==> src/rtl/dmem_port_arbiter.sv <==
// Data-memory port arbiter: store-buffer drains and load-miss reads, one transaction at a time, with fence.
// Optional store anti-starvation counter enabled by defining DMEM_STORE_STARVE_EN.
module dmem_port_arbiter #(
  parameter int ADDR_W       = 32,
  parameter int DATA_W       = 32,
  parameter int STARVE_LIMIT = 4
) (
  input  logic                clk,
  input  logic                reset,
  input  logic                sb_valid,
  input  logic [ADDR_W-1:0]   sb_addr,
  input  logic [DATA_W-1:0]   sb_data,
  input  logic [DATA_W/8-1:0] sb_be,
  input  logic                sb_full,
  output logic                sb_ready,
  input  logic                ld_req,
  input  logic [ADDR_W-1:0]   ld_addr,
  output logic                ld_ready,
  output logic                ld_resp_valid,
  output logic [DATA_W-1:0]   ld_resp_data,
  input  logic                fence_req,
  output logic                fence_done,
  output logic                mem_req,
  output logic                mem_we,
  output logic [ADDR_W-1:0]   mem_addr,
  output logic [DATA_W-1:0]   mem_wdata,
  output logic [DATA_W/8-1:0] mem_be,
  input  logic                mem_gnt,
  input  logic                mem_rvalid,
  input  logic [DATA_W-1:0]   mem_rdata,
  output logic                busy
);

  typedef enum logic [1:0] {IDLE, ISSUE, WAIT_RD} state_t;

  state_t state, state_nxt;
  logic   fence_pending;
  logic   grant_st, grant_ld, take_resp, done_cond, starve;

`ifdef DMEM_STORE_STARVE_EN
  localparam int CW = ($clog2(STARVE_LIMIT + 1) > 3) ? $clog2(STARVE_LIMIT + 1) : 3;
  logic [CW-1:0] starve_cnt;

  assign starve = (starve_cnt >= CW'(STARVE_LIMIT));

  always_ff @(posedge clk or posedge reset) begin
    if (reset)
      starve_cnt <= '0;
    else if (grant_st || !sb_valid)
      starve_cnt <= '0;
    else if (grant_ld && starve_cnt != '1)
      starve_cnt <= starve_cnt + 1'b1;
  end
`else
  // No counter: the limit can never be reached.
  assign starve = (STARVE_LIMIT < 0);
`endif

  always_ff @(posedge clk or posedge reset) begin
    if (reset)
      state <= IDLE;
    else
      state <= state_nxt;
  end

  always_comb begin
    state_nxt = state;
    grant_st  = 1'b0;
    grant_ld  = 1'b0;
    take_resp = 1'b0;
    case (state)
      IDLE: begin
        // Starvation promotes the plain store rule ahead of loads.
        if (sb_valid && (fence_pending || sb_full || starve))
          grant_st = 1'b1;
        else if (ld_req && !fence_pending)
          grant_ld = 1'b1;
        else if (sb_valid)
          grant_st = 1'b1;
        if (grant_st || grant_ld)
          state_nxt = ISSUE;
      end
      ISSUE: begin
        if (mem_gnt) begin
          if (mem_we) begin
            state_nxt = IDLE;
          end else if (mem_rvalid) begin
            take_resp = 1'b1;
            state_nxt = IDLE;
          end else begin
            state_nxt = WAIT_RD;
          end
        end
      end
      WAIT_RD: begin
        if (mem_rvalid) begin
          take_resp = 1'b1;
          state_nxt = IDLE;
        end
      end
      default: state_nxt = IDLE;
    endcase
  end

  assign sb_ready  = grant_st;
  assign ld_ready  = grant_ld;
  assign mem_req   = (state == ISSUE);
  assign busy      = (state != IDLE);
  assign done_cond = fence_pending && (state == IDLE) && !sb_valid;

  always_ff @(posedge clk or posedge reset) begin
    if (reset) begin
      fence_pending <= 1'b0;
      fence_done    <= 1'b0;
      ld_resp_valid <= 1'b0;
      ld_resp_data  <= '0;
      mem_we        <= 1'b0;
      mem_addr      <= '0;
      mem_wdata     <= '0;
      mem_be        <= '0;
    end else begin
      fence_done    <= done_cond;
      ld_resp_valid <= take_resp;
      if (take_resp)
        ld_resp_data <= mem_rdata;
      if (done_cond)
        fence_pending <= 1'b0;
      else if (fence_req && !fence_done)
        fence_pending <= 1'b1;
      if (grant_st) begin
        mem_we    <= 1'b1;
        mem_addr  <= sb_addr;
        mem_wdata <= sb_data;
        mem_be    <= sb_be;
      end else if (grant_ld) begin
        mem_we    <= 1'b0;
        mem_addr  <= ld_addr;
        mem_wdata <= '0;
        mem_be    <= '1;
      end
    end
  end

endmodule
==> config.mk <==
export PLATFORM = asap7
export DESIGN_NAME = dmem_port_arbiter
export DESIGN_NICKNAME = d
export VERILOG_FILES = /design/src/rtl/dmem_port_arbiter.sv
export SDC_FILE = /design/constraint.sdc
export NUM_CORES = 1
export LEC_CHECK = 0
export BUFFER_PORTS_ARGS = -buffer_cell BUFx2_ASAP7_75t_R
export CORE_MARGIN = 1
export CORE_UTILIZATION = 30
export CORNER = TC
export CTS_CLUSTER_DIAMETER = 20
export DETAILED_ROUTE_END_ITERATION = 6
export SETUP_SLACK_MARGIN = 30.0
export SLEW_MARGIN = 20
export SYNTH_ARGS = -nofsm -noshare
export SYNTH_HDL_FRONTEND = slang
export SYNTH_SLANG_ARGS = --single-unit
==> constraint.sdc <==
# times in ps, capacitances in fF
create_clock -name clk -period 320 [get_ports clk]
set_input_delay 32 -clock clk [delete_from_list [all_inputs] [get_ports clk]]
set_output_delay 32 -clock clk [all_outputs]
set_load 1 [all_outputs]
==> results of run 1 <==
## cell type report
class | instances | share of cell area [%]
clock inverters | 5 | 0.313
clock buffers | 10 | 0.819
multi-input cells | 214 | 23.6
flip-flops and latches | 106 | 33.2
well taps | 118 | 2.84
tie cells | 106 | 3.83
inverters | 114 | 4.18
repair buffers | 497 | 31.2
## metrics by stage
stage | utilization [%] | total power, mW
5_1_grt | 47.6 | 2.07
2_1_floorplan | - | 1.34
6_report | 47.6 | 1.99
4_1_cts | 46.0 | 1.95
3_5_place_dp | 39.9 | 1.65
3_3_place_gp | 39.9 | 1.65
## critical path, cell delays in order (launching register included)
cell and delay, ps:
DFFASRHQNx1_ASAP7_75t_R 66, BUFx3_ASAP7_75t_R 29, NAND2x1_ASAP7_75t_R 24, AO21x2_ASAP7_75t_R 36, BUFx6f_ASAP7_75t_R 35, AOI21x1_ASAP7_75t_R 20, AOI22x1_ASAP7_75t_R 16, BUFx2_ASAP7_75t_R 22
## routing by layer
| metal | track usage [%] | up-vias | part of all wire [%] |
|---|---|---|---|
| M1 | - | 2591 | - |
| M2 | 18.0 | 3672 | 38 |
| M3 | 14.0 | 463 | 44 |
| M4 | 4.03 | 103 | 14 |
| M5 | 2.44 | 0 | 4.0 |
| M6 | 0 | 0 | 0 |
| M7 | 0 | - | 0 |
## power by group through the flow
stage	Clock [mW]	Sequential [mW]	Combinational (mW)
2_1_floorplan	0	0.759	0.584
3_3_place_gp	0	0.769	0.877
3_5_place_dp	0	0.773	0.878
4_1_cts	0.196	0.757	0.999
5_1_grt	0.207	0.766	1.10
6_report	0.191	0.757	1.04
## registers in the layout, indices dropped and copies added (netlist names)
signal	cells
fence_done	1
fence_pending	1
ld_resp_data	32
ld_resp_valid	1
mem_addr	32
mem_be	4
mem_wdata	32
mem_we	1
state	2
## how the worst max path moves through the flow
stage | from | endpoint | slack [ps]
CTS | state[1]$_DFFE_PP0P_ | ld_resp_data[22]$_DFFE_PP0P_ | 31
finish | state[0]$_DFFE_PP0P_ | mem_addr[26]$_DFFE_PP0P_ | 43
global route | state[0]$_DFFE_PP0P_ | mem_addr[19]$_DFFE_PP0P_ | 32
detailed placement | state[1]$_DFFE_PP0P_ | ld_resp_data[22]$_DFFE_PP0P_ | 34
floorplan | state[1]$_DFFE_PP0P_ | ld_resp_data[10]$_DFFE_PP0P_ | 67
global placement | state[1]$_DFFE_PP0P_ | ld_resp_data[21]$_DFFE_PP0P_ | 35
## cell usage in the layout (no fill, tap or decap), types with 2 or more instances in the layout
master / Yosys / final
INVx1_ASAP7_75t_R: 113 / 112
NOR2x1_ASAP7_75t_R: 2 / 2
AO211x2_ASAP7_75t_R: 32 / 32
DFFASRHQNx1_ASAP7_75t_R: 106 / 106
INVx3_ASAP7_75t_R: 1 / 5
AO22x1_ASAP7_75t_R: 27 / 27
INVx4_ASAP7_75t_R: 0 / 2
TIEHIx1_ASAP7_75t_R: 1 / 106
BUFx2_ASAP7_75t_R: 18 / 465
AOI21x1_ASAP7_75t_R: 35 / 35
BUFx12f_ASAP7_75t_R: 1 / 2
BUFx6f_ASAP7_75t_R: 3 / 8
NAND2x1_ASAP7_75t_R: 36 / 36
BUFx3_ASAP7_75t_R: 10 / 20
AO22x2_ASAP7_75t_R: 5 / 5
BUFx10_ASAP7_75t_R: 0 / 2
BUFx4_ASAP7_75t_R: 0 / 10
AOI22x1_ASAP7_75t_R: 36 / 36
OA21x2_ASAP7_75t_R: 32 / 32
OAI21x1_ASAP7_75t_R: 2 / 2
## logic make-up after synthesis
kind of cell    count (synthesis)
flops                         106
compound gates                171
buf+inv                       149
other cells                     1
simple gates                   42
## what timing repair did
action | 4_1_cts | 5_1_grt
endpoints found under the setup margin | 23 | 57
endpoints found under the hold margin | 143 | 32
hold buffers | 188 | 31
cloned | 0 | 1
setup buffers | 3 | 15
pin swaps | 0 | 3
gates resized for setup | 2 | 9
==> implementation parameters, run 1 <==
Parameter                              Value

Placement
  Buffers added on ports ... 246
  Hpwl dp ... 1480 um
  Minimum setup slack after placement ... 34.1 ps
  Total cell area at the placement stage ... 102 um2
  RePlAce Congestion ... 0.545
  Total instance count after detailed placement ... 917

Worst setup path
  Worst Path Max Fanout ... 21
  Data required time of the critical path ... 370 ps
  Arrival time of the worst setup path ... 327 ps
  Slack of the worst reg-to-reg path ... 43 ps
  R2R Path End ... mem_addr[26]$_DFFE_PP0P_
  Critical Path End Type ... register
  Start of the worst register-to-register path ... state[0]$_DFFE_PP0P_
  Path depth of the worst reg2reg path ... 7
  Critical path launch point type ... register
  Category of the most critical setup path ... register to register

Power
  Part of the power in the clock network ... 9.6%
  Int Pwr ... 1.26 mW
  Maximum VDD drop ... 5520 uV
  Switching Power ... 0.725 mW
  Part of the total power dissipated in combinational logic ... 52.4%
  Static leakage ... 82.7 nW
  Total power density per cell area ... 16400 mW/mm2
  Fraction of power consumed by sequential logic ... 38.1%
  Sw Ratio ... 36.5%

Synthesis
  Cell area after technology mapping ... 77.0 um2
  Largest family of logic cells by synthesized area ... compound AO/OA/AOI/OAI gates
  Area share of and/or/nand/nor cells after synthesis ... 4.81%
  Most used flip-flop cell after synthesis ... DFFASRHQNx1_ASAP7_75t_R
  Share of async-settable or async-resettable flops after synthesis ... 100%
  Flip-flop and latch count after synthesis ... 106
  Dominant cell by count in the synthesized netlist ... INVx1_ASAP7_75t_R
  Distinct cell type count after synthesis ... 24
  Xor/xnor cell area share of the yosys netlist ... 0%
  Synthesis warning total ... 1
  Synth area leaders ... DFFASRHQNx1_ASAP7_75t_R (52%), AO211x2_ASAP7_75t_R (9.7%), AOI22x1_ASAP7_75t_R (6.8%)
  Area fraction in compound gates after synthesis ... 32.2%
  Synthesized netlist cell count ... 469
  Mean area per synthesized cell ... 0.164 um2
  Top cell type by total area after synthesis ... DFFASRHQNx1_ASAP7_75t_R
  Share of synthesized cell area in full adder, half adder and majority cells ... 0%
  Ranking of synthesized cells by instance count ... INVx1_ASAP7_75t_R (113), DFFASRHQNx1_ASAP7_75t_R (106), AOI22x1_ASAP7_75t_R (36), NAND2x1_ASAP7_75t_R (36), AOI21x1_ASAP7_75t_R (35)
  Fraction of post-synthesis cell area in the top cell type by area ... 52.2%
  Fraction of the yosys area taken by sequential cells ... 52.2%

Global route
  Largest net degree at the start of global routing ... 45
  Global-route wire length before repair ... 3270 um
  All-layer global routing usage ... 7.75%
  Residual overflow from global routing ... 0
  Via count of the first global-routing pass ... 6459

Detailed routing
  Number of violations reported at the end of detailed-routing iteration 0 ... 116
  M2 layer wirelength in the final routing ... 812 um
  Remaining routing DRC violations ... 0
  1st-pass router iterations ... 4
  M4 Routed Length ... 299 um
  Total number of vias ... 6829
  Via density per instance ... 5.84
  Wirelength per Cell ... 1.83 um
  Number of nets with antenna violations after detailed routing ... 0
  M3 wire length ... 946 um
  Post-Route WL ... 2140 um

STA
  Setup repair after global routing missed its margin ... false
  Fin Hold WS ... 3.89 ps
  Minimum clock period after layout ... 277 ps
  Clock Skew ... 5.24 ps
  PnR worst setup slack ... 43.3 ps
  Final number of setup-violating endpoints ... 0
  Slew at the pin closest to its max-slew limit ... 138 ps
  Total count of max-transition violations in the final report ... 0
  Normalized max-slew margin ... 57.0%
  Setup Total Neg Slack ... 0 ps
  Final period utilization ... 86.5%
  Maximum operating frequency ... 3610 MHz
  Hold Fails Final Rpt ... 0

Clock network
  Num Clock Sinks ... 106
  Source-to-sink clock delay at the later pin of the worst-skew pair ... 67 ps
  Clock slew at the register clock pins of the worst setup and hold paths ... 30 ps
  Clock tree from TritonCTS ... done
  Clock tree root buffer cell ... BUFx4_ASAP7_75t_R
  CTS Buf Count ... 9
  Worst-case clock buffer depth ... 2
  CTS HTree Levels ... 3

Min path
  WHS Endpoint ... mem_addr[13]$_DFFE_PP0P_
  Min-delay worst type ... input port to register
  Min-delay src ... sb_addr[13]
  Cell count of the worst hold path ... 4

Layout
  Total Nets Final ... 1188
  Sequential standard cell area ... 40.2 um2
  Final instance count without filler cells ... 1170
  FILL cells ... 1262
  Area taken by multi-input logic gates ... 28.6 um2
  Post-route cell area ... 121 um2
  Area growth from synthesis to final layout ... 57.2%
  Fraction of layout cells with a size suffix above 1 ... 55.5%
  ANT cells ... 0

Floorplan
  Y dimension of the die ... 18.0 um
  Floorplan die area ... 325 um2
  Die Wd ... 18.0 um
  Placeable core area ... 255 um2
  Placement Rows ... 59
  IO Count ... 247
  Initial standard-cell utilization of the core ... 30.2%

Run
  Max-cap violation count ... 0

Status
  Result of the run ... completed
No activity file was read; power rests on OpenSTA's default activity.
==> run 2: changes to the inputs <==
--- a/config.mk
+++ b/config.mk
@@ -9,6 +9,7 @@
 export CORE_MARGIN = 1
 export CORE_UTILIZATION = 30
 export CORNER = TC
+export CTS_BUF_LIST = BUFx16f_ASAP7_75t_R
 export CTS_CLUSTER_DIAMETER = 20
 export DETAILED_ROUTE_END_ITERATION = 6
 export SETUP_SLACK_MARGIN = 30.0
==> implementation parameters, run 2 (synthesis results as in run 1) <==
Parameter                              Value

Global route
  Residual overflow from global routing ... 0
  GR Util M2 ... 16.9%
  All-layer global routing usage ... 7.16%
  Busiest layer in global routing ... M2
  Via count of the first global-routing pass ... 5397
  Global-route track usage on M4 ... 4.80%
  Largest net degree at the start of global routing ... 45
  Global-route wire length before repair ... 2940 um
  Global routing M3 resource utilization ... 11.6%

Worst setup path
  Category of the most critical setup path ... register to register
  Worst stage delay on the critical path ... 70 ps
  Arrival time of the worst setup path ... 309 ps
  Dominant delay contributor by cell family on the critical path ... buffers and inverters
  Worst Path Max Fanout ... 33
  Ordered cell list for the critical path ... INVx1 > OR4x1 > BUFx5 > AO211x2 > OA21x2
  Critical Path End Type ... register
  Data required time of the critical path ... 350 ps
  Count of buffer and inverter cells on the critical path ... 2
  Critical path launch point type ... register
  Max stage delay cell, worst path ... DFFASRHQNx1_ASAP7_75t_R

STA
  Maximum operating frequency ... 3580 MHz
  Normalized max-slew margin ... 55.0%
  Fin Hold WS ... 2.08 ps
  Minimum clock period after layout ... 279 ps
  Setup repair after global routing missed its margin ... false
  Setup Total Neg Slack ... 0 ps
  Clock Skew ... 4.40 ps
  Hold Fails Final Rpt ... 0
  Total count of max-transition violations in the final report ... 0
  Final number of setup-violating endpoints ... 0
  Slew at the pin closest to its max-slew limit ... 144 ps
  Final period utilization ... 87.3%

Clock network
  Source-to-sink clock delay at the later pin of the worst-skew pair ... 49 ps
  Num Clock Sinks ... 106
  Clock tree root buffer cell ... BUFx16f_ASAP7_75t_R
  Worst-case clock buffer depth ... 2
  Clock tree from TritonCTS ... done
  Clock slew at the register clock pins of the worst setup and hold paths ... 14 ps
  CTS HTree Levels ... 3
  CTS Buf Count ... 9

Detailed routing
  Wirelength per Cell ... 2.08 um
  M2 layer wirelength in the final routing ... 760 um
  1st-pass router iterations ... 4
  M4 Routed Length ... 322 um
  Remaining routing DRC violations ... 0
  M3 wire length ... 767 um
  Post-Route WL ... 1950 um
  Total number of vias ... 5769
  Number of violations reported at the end of detailed-routing iteration 0 ... 79
  Via density per instance ... 6.17
  Number of nets with antenna violations after detailed routing ... 0

Power
  Static leakage ... 68.1 nW
  Maximum VDD drop ... 4870 uV
  Total power density per cell area ... 18900 mW/mm2
  Post-layout total power ... 1.99 mW

Floorplan
  Placement Rows ... 59
  Floorplan die area ... 325 um2
  IO Count ... 247
  Placeable core area ... 255 um2
  Die Wd ... 18.0 um
  Y dimension of the die ... 18.0 um
  Initial standard-cell utilization of the core ... 30.2%

Layout
  Area growth from synthesis to final layout ... 36.7%
  Commonest non-fill, non-tap cell in the layout ... BUFx2_ASAP7_75t_R
  Final core area utilization ... 41.4%
  Most used cells in the layout excluding fill and tap cells ... BUFx2_ASAP7_75t_R (247), INVx1_ASAP7_75t_R (113), DFFASRHQNx1_ASAP7_75t_R (106), TIEHIx1_ASAP7_75t_R (106)
  Total Nets Final ... 953
  Fraction of layout cells with a size suffix above 1 ... 42.7%
  ANT cells ... 0
  Sequential standard cell area ... 40.2 um2
  FILL cells ... 1265
  Biggest regs ... ld_resp_data: 32 flops, mem_addr: 32 flops, mem_wdata: 32 flops
  Area taken by multi-input logic gates ... 28.5 um2

Placement
  Buffers added on ports ... 246
  RePlAce Congestion ... 0.545
  Hpwl dp ... 1480 um

Run
  Max-cap violation count ... 0

Min path
  Min-delay worst type ... input port to async pin

Status
  Result of the run ... completed
## run 2: worst paths after layout
check,start,endpoint,slack [ps],cells after the start
max reg2reg,state[1]$_DFFE_PP0P_,ld_resp_data[19]$_DFFE_PP0P_,41,5
min in group clk,sb_be[3],mem_be[3]$_DFFE_PP0P_,4,3
min,reset,mem_addr[13]$_DFFE_PP0P_,2,2
max in group asynchronous,reset,mem_wdata[29]$_DFFE_PP0P_,206,3
min reg2reg,mem_addr[5]$_DFFE_PP0P_,mem_addr[5]$_DFFE_PP0P_,57,1
max,state[1]$_DFFE_PP0P_,ld_resp_data[19]$_DFFE_PP0P_,41,5
## run 2: what timing repair did
action | in CTS | in global routing
gates cloned | 0 | 0
hold buffers | 1 | 0
hold endpoints to repair | 1 | 0
setup endpoints to repair | 1 | 29
setup buffers | 2 | 0
gates resized for setup | 1 | 3
## run 2: layout make-up
type | instances | area share [%]
clock buffer | 9 | 2.74
clock inverter | 6 | 0.401
inverter | 114 | 4.80
multi-input combinational | 213 | 27.1
sequential | 106 | 38.2
tap | 118 | 3.27
tie | 106 | 4.40
timing repair buffer | 263 | 19.1
## run 2: per-layer routing
metal	part of all wire, %	vias to the layer above
M7	0	-
M6	0	0
M5	5.0	2
M4	17	115
M3	39	408
M2	39	3125
M1	-	2119
## run 2: through the flow
| step | cells | area [um2] | setup slack, ps |
|---|---|---|---|
| after floorplan | 574 | 81.6 | 66.8 |
| final | 935 | 105 | 40.6 |
| after global routing | 935 | 105 | 32.6 |
| after CTS | 935 | 105 | 30.4 |
| after detailed placement | 917 | 102 | 34.1 |
| after global placement | 917 | 102 | 35.0 |
## run 2: power breakdown
group / total (mW) / switching [mW] / leakage [nW] / internal, mW
clock network: 0.353 / 0.153 / 5.04 / 0.200
registers: 0.762 / 0.0893 / 18.9 / 0.673
logic: 0.879 / 0.462 / 44.2 / 0.418
